<file path="src/rtl/key_pkg.sv">
// Shared key encodings and press-sequence state type, also used by the key-detect block.
package key_pkg;

  typedef enum logic [2:0] {
    IDLE  = 3'd0,
    P_BNC = 3'd1,
    HOLD  = 3'd2,
    R_BNC = 3'd3,
    GAP   = 3'd4
  } key_state_t;

  localparam logic KEY_PRESSED  = 1'b0;
  localparam logic KEY_RELEASED = 1'b1;

endpackage

</file>
<file path="src/rtl/key_press_gen_if.sv">
// Request/status bundle between a key-press requester and the key waveform generator.
interface key_press_gen_if #(
  parameter int CNT_W = 20
);
  logic             start;
  logic [CNT_W-1:0] press_len;
  logic             bounce_en;
  logic             key_out;
  logic             busy;
  logic             done;

  modport master (output start, press_len, bounce_en, input key_out, busy, done);
  modport slave  (input start, press_len, bounce_en, output key_out, busy, done);
endinterface

</file>
<file path="src/rtl/key_press_gen_cycle_timer.sv">
// Loadable down-counter for phase timing; holds at zero and flags expiry while there.
module key_press_gen_cycle_timer #(
  parameter int CNT_W = 20
) (
  input  logic             clk,
  input  logic             rst_n,
  input  logic             load,
  input  logic [CNT_W-1:0] load_val,
  output logic [CNT_W-1:0] count,
  output logic             expired
);

  always_ff @(posedge clk) begin
    if (!rst_n) begin
      count <= '0;
    end else if (load) begin
      count <= load_val;
    end else if (count != '0) begin
      count <= count - CNT_W'(1);
    end
  end

  assign expired = (count == '0);

endmodule

</file>
<file path="src/rtl/key_press_gen.sv">
// Emulated active-low key: optional press bounce, held-low phase, optional release bounce, idle gap.
module key_press_gen
  import key_pkg::*;
#(
  parameter int CNT_W         = 20,
  parameter int BOUNCE_PERIOD = 4,
  parameter int BOUNCE_SEGS   = 4,
  parameter int GAP_CYCLES    = 16
) (
  input logic            sys_clk,
  input logic            rst_n,
  key_press_gen_if.slave kif
);

  localparam logic [CNT_W-1:0] BNC_LEN  = CNT_W'(BOUNCE_SEGS * BOUNCE_PERIOD);
  localparam logic [CNT_W-1:0] BNC_LAST = BNC_LEN - CNT_W'(1);
  localparam logic [CNT_W-1:0] GAP_LAST = CNT_W'(GAP_CYCLES - 1);
  localparam logic [CNT_W-1:0] PERIOD   = CNT_W'(BOUNCE_PERIOD);

  if (BOUNCE_PERIOD < 1 || BOUNCE_SEGS < 1 || GAP_CYCLES < 1 ||
      (longint'(BOUNCE_SEGS) * longint'(BOUNCE_PERIOD)) > (longint'(1) << CNT_W) ||
      longint'(GAP_CYCLES) > (longint'(1) << CNT_W)) begin : g_bad_params
    $error("key_press_gen: bounce/gap lengths must be >=1 and fit CNT_W");
  end

  key_state_t       state;
  logic [CNT_W-1:0] len_q;
  logic             bnc_q;
  logic             tmr_load;
  logic [CNT_W-1:0] tmr_val;
  logic [CNT_W-1:0] tmr_count;
  logic             tmr_expired;

  function automatic logic [CNT_W-1:0] eff_len(input logic [CNT_W-1:0] len);
    return (len == '0) ? CNT_W'(1) : len;
  endfunction

  // Parity of the bounce segment the next cycle falls into, from the remaining phase count.
  function automatic logic seg_odd_next(input logic [CNT_W-1:0] cnt);
    logic [CNT_W-1:0] nxt_elapsed;
    nxt_elapsed = BNC_LEN - cnt;
    return 1'(nxt_elapsed / PERIOD);
  endfunction

  key_press_gen_cycle_timer #(.CNT_W(CNT_W)) u_timer (
    .clk      (sys_clk),
    .rst_n    (rst_n),
    .load     (tmr_load),
    .load_val (tmr_val),
    .count    (tmr_count),
    .expired  (tmr_expired)
  );

  always_comb begin
    tmr_load = 1'b0;
    tmr_val  = '0;
    case (state)
      IDLE:  if (kif.start) begin
               tmr_load = 1'b1;
               tmr_val  = kif.bounce_en ? BNC_LAST : eff_len(kif.press_len) - CNT_W'(1);
             end
      P_BNC: if (tmr_expired) begin tmr_load = 1'b1; tmr_val = len_q - CNT_W'(1); end
      HOLD:  if (tmr_expired) begin tmr_load = 1'b1; tmr_val = bnc_q ? BNC_LAST : GAP_LAST; end
      R_BNC: if (tmr_expired) begin tmr_load = 1'b1; tmr_val = GAP_LAST; end
      GAP:   if (tmr_expired) begin tmr_load = 1'b1; tmr_val = '0; end
      default: ;
    endcase
  end

  always_ff @(posedge sys_clk) begin
    if (state == IDLE && kif.start) begin
      len_q <= eff_len(kif.press_len);
      bnc_q <= kif.bounce_en;
    end
  end

  always_ff @(posedge sys_clk) begin
    if (!rst_n) begin
      state       <= IDLE;
      kif.key_out <= KEY_RELEASED;
      kif.busy    <= 1'b0;
      kif.done    <= 1'b0;
    end else begin
      kif.done <= 1'b0;
      case (state)
        IDLE: if (kif.start) begin
          state       <= kif.bounce_en ? P_BNC : HOLD;
          kif.key_out <= KEY_PRESSED;
          kif.busy    <= 1'b1;
        end
        P_BNC: if (tmr_expired) begin
          state       <= HOLD;
          kif.key_out <= KEY_PRESSED;
        end else begin
          kif.key_out <= seg_odd_next(tmr_count) ? KEY_RELEASED : KEY_PRESSED;
        end
        HOLD: if (tmr_expired) begin
          state       <= bnc_q ? R_BNC : GAP;
          kif.key_out <= KEY_RELEASED;
        end
        R_BNC: if (tmr_expired) begin
          state       <= GAP;
          kif.key_out <= KEY_RELEASED;
        end else begin
          kif.key_out <= seg_odd_next(tmr_count) ? KEY_PRESSED : KEY_RELEASED;
        end
        GAP: if (tmr_expired) begin
          state    <= IDLE;
          kif.busy <= 1'b0;
          kif.done <= 1'b1;
        end
        default: state <= IDLE;
      endcase
    end
  end

endmodule

</file>
<file path="src/flat_wrapper.sv">
// flat-port wrapper written by rule: the top's interface ports become plain ports
module key_press_gen_flat import key_pkg::*;
#(
  parameter int CNT_W         = 20,
  parameter int BOUNCE_PERIOD = 4,
  parameter int BOUNCE_SEGS   = 4,
  parameter int GAP_CYCLES    = 16
)
  (sys_clk, rst_n, kif_start, kif_press_len, kif_bounce_en, kif_key_out, kif_busy, kif_done);
  key_press_gen_if #(.CNT_W(CNT_W)) kif_i ();
  input logic sys_clk;
  input logic rst_n;
  input wire logic [$bits(kif_i.start)-1:0] kif_start;
  input wire logic [$bits(kif_i.press_len)-1:0] kif_press_len;
  input wire logic [$bits(kif_i.bounce_en)-1:0] kif_bounce_en;
  output wire logic [$bits(kif_i.key_out)-1:0] kif_key_out;
  output wire logic [$bits(kif_i.busy)-1:0] kif_busy;
  output wire logic [$bits(kif_i.done)-1:0] kif_done;
  assign kif_i.start = kif_start;
  assign kif_i.press_len = kif_press_len;
  assign kif_i.bounce_en = kif_bounce_en;
  assign kif_key_out = kif_i.key_out;
  assign kif_busy = kif_i.busy;
  assign kif_done = kif_i.done;
  key_press_gen #(.CNT_W(CNT_W), .BOUNCE_PERIOD(BOUNCE_PERIOD), .BOUNCE_SEGS(BOUNCE_SEGS), .GAP_CYCLES(GAP_CYCLES)) u_core (.sys_clk(sys_clk), .rst_n(rst_n), .kif(kif_i));
endmodule
</file>
<file path="config.mk">
export PLATFORM = ihp-sg13g2
export DESIGN_NAME = key_press_gen_flat
export DESIGN_NICKNAME = d
export VERILOG_FILES = /design/src/rtl/key_pkg.sv /design/src/rtl/key_press_gen_if.sv /design/src/rtl/key_press_gen_cycle_timer.sv /design/src/rtl/key_press_gen.sv /design/src/flat_wrapper.sv
export SDC_FILE = /design/constraint.sdc
export NUM_CORES = 1
export LEC_CHECK = 0
export BUFFER_PORTS_ARGS = -buffer_cell sg13g2_buf_2
export CORE_MARGIN = 18
export CORE_UTILIZATION = 55
export CTS_CLUSTER_DIAMETER = 200
export CTS_CLUSTER_SIZE = 7
export DETAILED_ROUTE_END_ITERATION = 10
export PLACE_DENSITY = 0.81
export SLEW_MARGIN = 10
export SYNTH_ARGS = -nofsm -noshare
export SYNTH_HDL_FRONTEND = slang
export SYNTH_SLANG_ARGS = --single-unit
</file>
<file path="constraint.sdc">
create_clock -name sys_clk -period 1.5 [get_ports sys_clk]
set_clock_uncertainty 0.2 [all_clocks]
set_input_delay 0.225 -clock sys_clk [delete_from_list [all_inputs] [get_ports sys_clk]]
set_output_delay 0.225 -clock sys_clk [all_outputs]
set_load 0.05 [all_outputs]
</file>
# After elaboration in Yosys (flattened, before gate mapping)

Index checks and enable logic that the tools add are counted.

Multipliers: 0
Shift-type cells: 0
$add $sub $neg: 4
Bitwise operators: 0
Equal/unequal tests: 9
Divide/modulo/power cells: 0
Reductions and logical operators: 14
$lt $le $gt $ge: 0
Multiplexer cells: 29

Operator list:

| cell                                                                   | number |
|---|---|
| 20-bit two-way mux                                                     | 6 |
| 20-bit case mux with 3 select lines                                    | 1 |
| 20-bit by 1-bit subtractor with 20-bit output (second input constant)  | 3 |
| 20-bit logical NOT                                                     | 2 |
| 20-bit nonzero test                                                    | 1 |
| 3-bit two-way mux                                                      | 6 |
| 3-bit case mux with 5 select lines                                     | 1 |
| 1-bit two-way mux                                                      | 10 |
| 2-bit by 1-bit != test with 1-bit output (second input constant)       | 4 |
| 3-bit by 2-bit equality test with 1-bit output (second input constant) | 2 |
| 3-bit AND reduction                                                    | 2 |
| 5-bit AND reduction                                                    | 1 |
| 4-bit two-way mux                                                      | 1 |
| 1-bit case mux with 2 select lines                                     | 2 |
| 1-bit case mux with 4 select lines                                     | 1 |
| 2-bit nonzero test                                                     | 2 |
| 4-bit nonzero test                                                     | 1 |
| 4-bit OR reduction                                                     | 1 |
| 3-bit by 1-bit equality test with 1-bit output (second input constant) | 1 |
| 3-bit equality test (second input constant)                            | 1 |
| 3-bit logical NOT                                                      | 1 |
| 1-bit by 3-bit subtractor with 3-bit output (first input constant)     | 1 |
| 2-bit two-way mux                                                      | 1 |
| 2-bit != test (second input constant)                                  | 1 |
| 3 further kinds                                                        | 3 |

Bits in read-only memories: 0
Bits in latches: 0
Memories: 0
RAM bits: 0
Bits of input ports: 24
Flip-flop bits (word level): 47

# Depth between registers and ports, before layout

Gate-level depths: netlist (run 1).

Word-level depth: 7
Mapped depth: 8
Depth with buffers taken out: 6

# Cells and area by module

From an unflattened synthesis (run 1), not the netlist that was laid out.

Cell total of the unflattened synthesis: 393
Area, all modules: 5867.6 µm²

By module, submodules not included:

| module                    | cells each | times used | area each (µm²) |
|---|---|---|---|
| key_press_gen             | 266        | 1          | 3821.0 |
| key_press_gen_cycle_timer | 127        | 1          | 2046.6 |

# Worst setup path after synthesis (run 1)

No wires, ideal clock.

Path type: input -> register
Start point: input kif_press_len[4]
End point: register u_core.u_timer.count[17]
Setup time: 0.123 ns
Setup slack: -0.064 ns
Stages: 8
Arrival: 1.240 ns
Required time: 1.177 ns
Buffers on the path: 2
Path through: buf_1 -> nor4_2 -> nand3_1 -> buf_2 -> nor3_1 -> mux2_1 -> a22oi_1 -> a21oi_1

Longest elaborated chain between the ends: 7

RTL lines:

| item                                            | line                            | RTL |
|---|---|---|
| from (decl)                                     | flat_wrapper.sv:14              | `input wire logic [$bits(kif_i.press_len)-1:0] kif_press_len;` |
| 20-bit logical NOT                              | key_press_gen.sv:35             | `return (len == '0) ? CNT_W'(1) : len;` |
| 20-bit two-way mux *                            | n/a                             |  |
| 20-bit by 1-bit subtractor with 20-bit output * | key_press_gen.sv:60             | `tmr_val = kif.bounce_en ? BNC_LAST : eff_len(kif.press_len) - CNT_W'(1);` |
| 20-bit two-way mux *                            | key_press_gen.sv:60             |  |
| 20-bit two-way mux *                            | key_press_gen.sv:58             | `IDLE: if (kif.start) begin` |
| 20-bit case mux with 3 select lines *           | key_press_gen.sv:57             | `case (state)` |
| 20-bit two-way mux *                            | key_press_gen_cycle_timer.sv:16 | `end else if (load) begin` |
| to (signal assigned)                            | key_press_gen_cycle_timer.sv:17 | `count <= load_val;` |
| to (signal assigned)                            | key_press_gen_cycle_timer.sv:19 | `count <= count - CNT_W'(1);` |
| to (decl)                                       | key_press_gen_cycle_timer.sv:9  | `output logic [CNT_W-1:0] count,` |

Mark *: on every way between the ends. The rest lies on a longest branch, timed or not.
A chain may end at the register's enable or synchronous reset.

# Worst setup path after layout (run 1)

Start point: register u_core.u_timer.count[8]
End point: register u_core.u_timer.count[17]

Longest elaborated chain between the ends: 4
Elaborated cells between the ends (all ways): 10
Those cells by class: 1 x add/sub; 6 x mux; 3 x reduce/logical

RTL lines:

| item |
|---|
| parallel branches: the longest is 4 deep, another holds 20-bit by 1-bit subtractor with 20-bit output |

Several ways; the timed one is not identified. The select of a mux whose other input is x is not followed.

==> results of run 1 <==
==> stage by stage <==
stage	setup slack [ps]	util, %	instances	cell area (µm²)	hold slack, ps
after floorplan	-18.7	-	428	6210	71.4
after global placement	-51.5	66.2	520	6940	89.8
after detailed placement	-57.7	66.2	520	6940	98.5
after CTS	-9.88	69.3	545	7270	43.6
after global routing	-140	71.1	550	7460	39.1
final	-64.2	71.1	550	7460	51.5
==> worst max path at each step <==
stage | to | slack [ps] | cells past startpoint
after floorplan | u_core.u_timer.count[14] | -20 | 8
after global placement | u_core.u_timer.count[5] | -50 | 9
after detailed placement | u_core.u_timer.count[17] | -60 | 8
after CTS | u_core.u_timer.count[6] | -10 | 9
after global routing | u_core.u_timer.count[16] | -140 | 8
final | u_core.u_timer.count[17] | -60 | 8
==> metal layers <==
layer	vias to the layer above	GRT usage, %	part of all wire, %
Metal1	1681	-	-
Metal2	1526	23.5	53
Metal3	150	12.4	39
Metal4	0	0.219	7.3
Metal5	-	0	0
==> timing repair <==
action / 4_1_cts / 5_1_grt
pin swaps: 3 / 27
gates resized for setup: 13 / 27
hold endpoints to repair: 3 / 0
setup buffers: 8 / 6
hold buffers: 1 / 0
endpoints found under the setup margin: 17 / 23
==> synthesized netlist by cell type (all sizes together) <==
| cell type | n |
|---|---|
| dfrbpq | 47 |
| a21oi | 36 |
| nor2 | 31 |
| o21ai | 31 |
| buf | 26 |
| nand2 | 26 |
| mux2 | 22 |
| xnor2 | 21 |
| nand3 | 15 |
| nor4 | 15 |
| a22oi | 13 |
| nor3 | 13 |
| nor2b | 11 |
| xor2 | 10 |
| nand2b | 9 |
| and2 | 8 |
| inv | 7 |
| nand3b | 6 |
| nand4 | 6 |
| or2 | 6 |
| a221oi | 5 |
| or3 | 5 |
| or4 | 4 |
| a21o | 3 |
| and3 | 3 |
| and4 | 2 |
| tiehi | 1 |
==> sequential cells by signal, summed over array words and instances, names as in the netlist <==
name / cells
u_core.kif.key_out: 1
u_core.u_timer.count: 20
u_core.state: 3
u_core.len_q: 20
u_core.kif.done: 1
u_core.kif.busy: 1
u_core.bnc_q: 1
==> worst max-delay path: cells and delay by family (launching register included) <==
| family | cells | cell delay [ps] |
|---|---|---|
| AOI/OAI and AO/OA | 1 | 100 |
| and+or+nand+nor | 4 | 570 |
| buffers and inverters | 2 | 230 |
| DFF | 1 | 200 |
| muxes | 1 | 150 |
==> final cells by class <==
| cell class | instances | area [µm²] | area share (%) |
|---|---|---|---|
| inverters | 7 | 38.1 | 0.511 |
| repair buffers | 132 | 1220 | 16.4 |
| multi-input cells | 301 | 3370 | 45.1 |
| tie cells | 47 | 341 | 4.57 |
| clock inverters | 1 | 5.44 | 0.0730 |
| flip-flops and latches | 47 | 2310 | 31.0 |
| clock buffers | 15 | 174 | 2.34 |
==> cells by family after synthesis <==
logic type	after synthesis	share of synthesized area, %
DFF	47	39.4
and+or+nand+nor	160	25.9
buffers and inverters	33	4.90
other	1	0.124
xor gates and xnor gates	31	7.70
muxes	22	6.83
AOI/OAI and AO/OA	88	15.2
==> power by group <==
group | internal [mW] | switching (mW)
clock network | 0.268 | 0.293
logic | 1.08 | 1.12
registers | 2.30 | 0.233
==> impl_metrics.toml, run 1 <==
[power]
p_leak_nw = 233
p_per_area_nw_per_um2 = 709
finalPower_mw = 5.29
irDropWorstVdd_mv = 5.80

[synth]
syn_area_um2 = 5850
synth_top_area_share_pct = 39.4
synth_top_area_cell = "dfrbpq_1"
synthCells = 382
yosys_warnings = 1
yosysSeqAreaShare_pct = 39.4
ys_types = 33
postSynthAreaPerCell_um2 = 15.3
synth_area_leaders = "dfrbpq_1 39%, mux2_1 6.8%, xnor2_1 5.2%"
ys_seq_elements = 47

[worst_setup_path]
cp.arrival_ps = 1480
r2r_cells = 8
crit_type = "register to register"
crit_path_start_kind = "register"
r2r_slack_ps = -60
worstPathRequired_ps = 1410
endpoint_kind = "register"
startpoint = "u_core.u_timer.count[8]"
worstPathMaxFanout = 5
r2r_end = "u_core.u_timer.count[17]"
worstPathCellList = "nor4_2 > buf_2 > and4_2 > buf_2 > nand3b_1 > mux2_1 > nand2_1 > a21oi_1"
max_stage_delay_ps = 230
reg2reg_from = "u_core.u_timer.count[8]"
cp_common_cell = "buf_2"
slowest_stage = "and4_2"

[clock_network]
clkSinkCount = 47
cts_tree = "done"
numCtsBuffers = 9
cts_root_buffer = "buf_4"
h-tree-depth = 3
clock_path_buffers = 2
clk_latency_ps = 240
path_clk_slew_ps = 50

[cells_and_area]
area_delta_synth_final_pct = 27.6
n_fill_cell = 509
layout_common_cells = "86 x buf_1, 47 x tiehi, 42 x dfrbpq_1, 40 x buf_2, 31 x o21ai_1"
layout_commonest_cell = "buf_1"
final_nets = 569
diodes = 0
drive_above_1_share_pct = 16.9

[sta]
maxSlewViolCount = 0
hold_viol_final = 0
fin_crit_sh_pct = 104
setup_violations = 15
worstMarginPinSlew_ps = 246
drv_fanout = 0
fin_tns_setup_ps = -500
rsz0062_at_grt = "yes"
fin_ws_ps = -64.2
slew-limit-headroom_pct = 90.2
period_minus_slack_ps = 1560
fmax_mhz = 639

[routing]
dr.pass1.iters = 4
postRouteAntennaNets = 0
drt_wl_total_um = 12300
wl_metal2_um = 6540
drc_errors = 0
route.metal3.wl_um = 4850
wire_per_inst_um = 22.3
vias = 3357
wl_metal4_um = 895
vias_per_cell = 6.10
drt_iter0_markers = 275

[floorplanning]
die_h_um = 139
fp.dieArea_um2 = 19300
core_area_um2 = 10500
tap-cell-count = 0
die_w_um = 139
num_rows = 27
initial_core_util_pct = 55.8
io_pins = 27

[outcome]
status = "finished with violations"
violations = "negative setup slack"

[global_routing]
overflow = 0
grt_pass1_vias = 3191
grt_pass1_wl_um = 19200
antenna_found_initial = 0
grtUsageTotal_pct = 8.65
grt_max_degree = 9

[job]
max-cap-violations = 0

[placed_design]
gp_congestion = 0.475
port_buffers = 26
hpwlAfterDp_um = 9120

[min_path]
worstHoldStart = "kif_bounce_en"
holdPathStages = 2
hold_class = "input port to register"
hold_end = "u_core.bnc_q"
Note: power is estimated with default switching activity, not from simulation.
==> run 2: changes to the inputs <==
--- a/config.mk
+++ b/config.mk
@@ -6,12 +6,14 @@
 export NUM_CORES = 1
 export LEC_CHECK = 0
 export BUFFER_PORTS_ARGS = -buffer_cell sg13g2_buf_2
+export CAP_MARGIN = 20
 export CORE_MARGIN = 18
 export CORE_UTILIZATION = 55
 export CTS_CLUSTER_DIAMETER = 200
 export CTS_CLUSTER_SIZE = 7
 export DETAILED_ROUTE_END_ITERATION = 10
 export PLACE_DENSITY = 0.81
+export SETUP_SLACK_MARGIN = 0.2
 export SLEW_MARGIN = 10
 export SYNTH_ARGS = -nofsm -noshare
 export SYNTH_HDL_FRONTEND = slang
==> impl_metrics.toml, run 2 (synthesis results as in run 1) <==
[worst_setup_path]
cp.arrival_ps = 1500
path_buf_inv = 1
endpoint_kind = "register"
worstPathMaxFanout = 3
crit_family = "simple AND/OR/NAND/NOR gates"
worstPathCellList = "nor4_2 > buf_2 > nand4_1 > or3_1 > or4_1 > a21o_1 > a21oi_2"
r2r_slack_ps = -70
max_stage_delay_ps = 220
reg2reg_from = "u_core.u_timer.count[1]"
crit_path_start_kind = "register"
r2r_end = "u_core.u_timer.count[15]"
worstPathRequired_ps = 1420
crit_type = "register to register"
slowest_stage = "nor4_2"
r2r_cells = 7

[routing]
wire_per_inst_um = 22.6
wl_metal2_um = 6810
wl_metal4_um = 1100
vias = 3369
vias_per_cell = 6.03
drt_wl_total_um = 12700
route.metal3.wl_um = 4670
postRouteAntennaNets = 0
drt_iter0_markers = 396
drc_errors = 0
highest_layer = "Metal5"
dr.pass1.iters = 4

[power]
p_clk_share_pct = 10.4
p_per_area_nw_per_um2 = 721
power.switching_mw = 1.70
switching_share_pct = 31.2
p_leak_nw = 224
seq_power_share_pct = 46.0
pwr-share-comb_pct = 43.6
finalPower_mw = 5.46
irDropWorstVdd_mv = 9.79
p_int_mw = 3.75

[sta]
fin_tns_setup_ps = -480
hold_slack_ps = 20.5
hold_viol_final = 0
period_minus_slack_ps = 1570
fin_ws_ps = -73.7
fmax_mhz = 635
setup_violations = 17
maxSlewViolCount = 0
worstMarginPinSlew_ps = 248
slew-limit-headroom_pct = 90.1
fin_crit_sh_pct = 105
rsz0062_at_grt = "yes"
drv_fanout = 0

[clock_network]
cts_root_buffer = "buf_4"
clkSinkCount = 47
cts_tree = "done"
clock_path_buffers = 2
numCtsBuffers = 9
h-tree-depth = 3
clk_latency_ps = 240
path_clk_slew_ps = 50

[cells_and_area]
final_nets = 578
multi_input_area_um2 = 3400
drive_above_1_share_pct = 18.2
final_area_um2 = 7570
n_fill_cell = 510
stdcell_count = 559
seqCellArea_um2 = 2310
area_delta_synth_final_pct = 29.5
utilization_pct = 72.2
layout_common_cells = "90 x buf_1, 47 x tiehi, 45 x dfrbpq_1, 44 x buf_2, 31 x o21ai_1"
diodes = 0
layout_commonest_cell = "buf_1"
reg_top3 = "u_core.len_q: 20 flops, u_core.u_timer.count: 20 flops, u_core.state: 3 flops"

[min_path]
worstHoldStart = "kif_press_len[19]"
holdPathStages = 2
hold_class = "input port to register"
hold_end = "u_core.len_q[19]"

[floorplanning]
tap-cell-count = 0
die_h_um = 139
die_w_um = 139
initial_core_util_pct = 55.8
core_area_um2 = 10500
io_pins = 27
fp.dieArea_um2 = 19300
num_rows = 27

[outcome]
status = "finished with violations"
violations = "negative setup slack"

[placed_design]
port_buffers = 26
place_area_um2 = 7090
hpwlAfterDp_um = 9700
place_ws_ps = -121
gp_congestion = 0.482
dp_cells = 531

[global_routing]
overflow = 0
grt_pass1_vias = 3304
grt_max_degree = 9
grtUsageTotal_pct = 9.11
antenna_found_initial = 0
grt_pass1_wl_um = 20200

[job]
max-cap-violations = 0
[run 2: worst max path at each step]
| stage | startpoint | endpoint | slack, ps | cells after the start |
|---|---|---|---|---|
| after floorplan | kif_press_len[4] | u_core.u_timer.count[17] | -20 | 8 |
| after global placement | kif_press_len[3] | u_core.u_timer.count[18] | -150 | 8 |
| after detailed placement | kif_press_len[15] | u_core.u_timer.count[14] | -120 | 10 |
| after CTS | u_core.u_timer.count[10] | u_core.state[0] | -30 | 7 |
| after global routing | u_core.u_timer.count[1] | u_core.u_timer.count[15] | -130 | 7 |
| final | u_core.u_timer.count[1] | u_core.u_timer.count[15] | -70 | 7 |
[run 2: layout make-up]
cell class	instances	share of cell area [%]
Timing Repair Buffer	141	17.2
Tie cell	47	4.51
Clock inverter	1	0.0719
Inverter	7	0.503
Sequential cell	47	30.5
Multi-Input combinational cell	301	44.9
Clock buffer	15	2.30
[run 2: power by group through the flow]
| stage | combinational, mW | sequential (mW) | clock, mW |
|---|---|---|---|
| final | 2.38 | 2.51 | 0.567 |
| after global placement | 1.97 | 2.49 | 0 |
| after CTS | 2.19 | 2.50 | 0.583 |
| after global routing | 2.57 | 2.55 | 0.636 |
| after detailed placement | 2.05 | 2.51 | 0 |
| after floorplan | 1.44 | 2.52 | 0 |
[run 2: repair_timing]
action / 4_1_cts / 5_1_grt
pin swaps: 19 / 18
gates cloned: 0 / 0
hold endpoints to repair: 1 / 0
gates resized for setup: 20 / 15
setup endpoints to repair: 38 / 39
hold buffers: 1 / 0
setup buffers: 8 / 3
[run 2: per-layer routing]
| metal | vias to the layer above | global-route usage (%) |
|---|---|---|
| Metal1 | 1696 | - |
| Metal2 | 1493 | 26.1 |
| Metal3 | 172 | 11.8 |
| Metal4 | 8 | 0.486 |
| Metal5 | - | 0 |
==> run 3: changes to the inputs <==
--- a/config.mk
+++ b/config.mk
@@ -8,11 +8,12 @@
 export BUFFER_PORTS_ARGS = -buffer_cell sg13g2_buf_2
 export CAP_MARGIN = 20
 export CORE_MARGIN = 18
-export CORE_UTILIZATION = 55
+export CORE_UTILIZATION = 56
+export CTS_BUF_LIST = sg13g2_buf_8
 export CTS_CLUSTER_DIAMETER = 200
 export CTS_CLUSTER_SIZE = 7
 export DETAILED_ROUTE_END_ITERATION = 10
-export PLACE_DENSITY = 0.81
+export PLACE_DENSITY = 0.83
 export SETUP_SLACK_MARGIN = 0.2
 export SLEW_MARGIN = 10
 export SYNTH_ARGS = -nofsm -noshare
==> impl_metrics.toml, run 3 (synthesis results as in run 1) <==
[outcome]
status = "finished with violations"
violations = "negative setup slack"

[global_routing]
grt_pass1_vias = 3261
antenna_found_initial = 0
grt_max_degree = 9
grtUsageTotal_pct = 9.38
overflow = 0
grt_pass1_wl_um = 20700

[worst_setup_path]
r2r_end = "u_core.u_timer.count[10]"
worstPathMaxFanout = 3
worstPathRequired_ps = 1350
endpoint_kind = "register"
crit_type = "register to register"
r2r_cells = 10
worstPathCellList = "nor4_2 > buf_1 > nand4_1 > buf_1 > buf_1 > o21ai_1 > buf_2 > a21oi_2 > a21oi_2 > o21ai_1"
cp_common_cell = "buf_1"
crit_path_start_kind = "register"
slowest_stage = "dfrbpq_2"
r2r_slack_ps = -80
max_stage_delay_ps = 190
reg2reg_from = "u_core.u_timer.count[10]"
cp.arrival_ps = 1430

[sta]
rsz0062_at_grt = "yes"
setup_violations = 15
period_minus_slack_ps = 1580
fin_tns_setup_ps = -510
slew-limit-headroom_pct = 91.5
drv_fanout = 0
hold_viol_final = 0
fin_crit_sh_pct = 105
hold_slack_ps = 74.3
maxSlewViolCount = 0
fmax_mhz = 633
worstMarginPinSlew_ps = 213
fin_ws_ps = -79.4

[min_path]
hold_end = "u_core.state[0]"
worstHoldStart = "rst_n"
hold_class = "input port to register"
holdPathStages = 3

[placed_design]
hpwlAfterDp_um = 9630
port_buffers = 26
place_area_um2 = 7000
gp_congestion = 0.492

[power]
p_per_area_nw_per_um2 = 752
irDropWorstVdd_mv = 6.64
p_leak_nw = 201

[clock_network]
h-tree-depth = 3
cts_tree = "done"
path_clk_slew_ps = 30
clk_latency_ps = 180
clock_path_buffers = 2
clkSinkCount = 47
cts_root_buffer = "buf_8"
numCtsBuffers = 9

[routing]
drc_errors = 0
vias_per_cell = 6.21
wl_metal4_um = 1050
postRouteAntennaNets = 0
drt_wl_total_um = 13000
wl_metal2_um = 6960
wire_per_inst_um = 23.3
dr.pass1.iters = 4
drt_iter0_markers = 355
vias = 3465
route.metal3.wl_um = 4980

[floorplanning]
num_rows = 26
initial_core_util_pct = 58.5
tap-cell-count = 0
io_pins = 27
core_area_um2 = 10000
die_h_um = 138
fp.dieArea_um2 = 19100
die_w_um = 138

[cells_and_area]
n_fill_cell = 423
final_nets = 577
area_delta_synth_final_pct = 30.5
layout_commonest_cell = "buf_1"
final_area_um2 = 7630
layout_common_cells = "84 x buf_1, 47 x tiehi, 44 x buf_2, 42 x dfrbpq_1, 31 x o21ai_1"
reg_top3 = "u_core.len_q: 20 flops, u_core.u_timer.count: 20 flops, u_core.state: 3 flops"
drive_above_1_share_pct = 20.3
diodes = 0
utilization_pct = 76.3

[job]
max-cap-violations = 0
[run 3: repair_timing]
action,CTS,global route
pin swaps,22,18
cloned,0,0
endpoints found under the setup margin,37,42
resized for setup,26,17
hold buffers,0,0
setup buffers,11,10
[run 3: cell type report]
class / instances / area, µm² / share of cell area, %
Tie cell: 47 / 341 / 4.47
Inverter: 7 / 38.1 / 0.499
Timing Repair Buffer: 140 / 1250 / 16.3
Clock buffer: 9 / 212 / 2.78
Clock inverter: 7 / 38.1 / 0.499
Multi-Input combinational cell: 301 / 3440 / 45.1
Sequential cell: 47 / 2310 / 30.3
[run 3: per-stage QoR]
step	setup slack, ps	std cells	power [mW]
final	-79.4	558	5.74
after floorplan	-15.8	428	3.96
after CTS	-14.7	548	5.50
after global routing	-175	558	6.04
after detailed placement	-153	521	4.48
after global placement	-68.2	521	4.38
[run 3: worst max-delay path, delay by kind of cell (launching register included)]
| family | cells | cell delay (ps) |
|---|---|---|
| buffers and inverters | 4 | 450 |
| flip-flops | 1 | 190 |
| AND/OR/NAND/NOR | 2 | 330 |
| AO/OA/AOI/OAI | 4 | 280 |
[run 3: worst max path at each step]
stage	startpoint	end	slack, ps	depth (start not counted)
3_5_place_dp	kif_press_len[3]	u_core.u_timer.count[17]	-150	8
6_report	u_core.u_timer.count[10]	u_core.u_timer.count[10]	-80	10
3_3_place_gp	kif_press_len[9]	u_core.u_timer.count[17]	-70	7
4_1_cts	u_core.u_timer.count[1]	u_core.u_timer.count[18]	-10	7
5_1_grt	u_core.u_timer.count[10]	u_core.u_timer.count[11]	-180	10
2_1_floorplan	kif_press_len[4]	u_core.u_timer.count[17]	-20	8
[run 3: power breakdown]
group | switching (mW) | total, mW | internal (mW)
clock | 0.346 | 0.802 | 0.456
sequential | 0.254 | 2.56 | 2.30
combinational | 1.22 | 2.38 | 1.16
total | 1.82 | 5.74 | 3.92
[run 3: metal layers]
metal,share of wire (%),global-route usage (%),vias up
Metal1,-,-,1696
Metal2,54,26.9,1596
Metal3,38,12.3,169
Metal4,8.1,0.219,4
Metal5,0.062,0,-
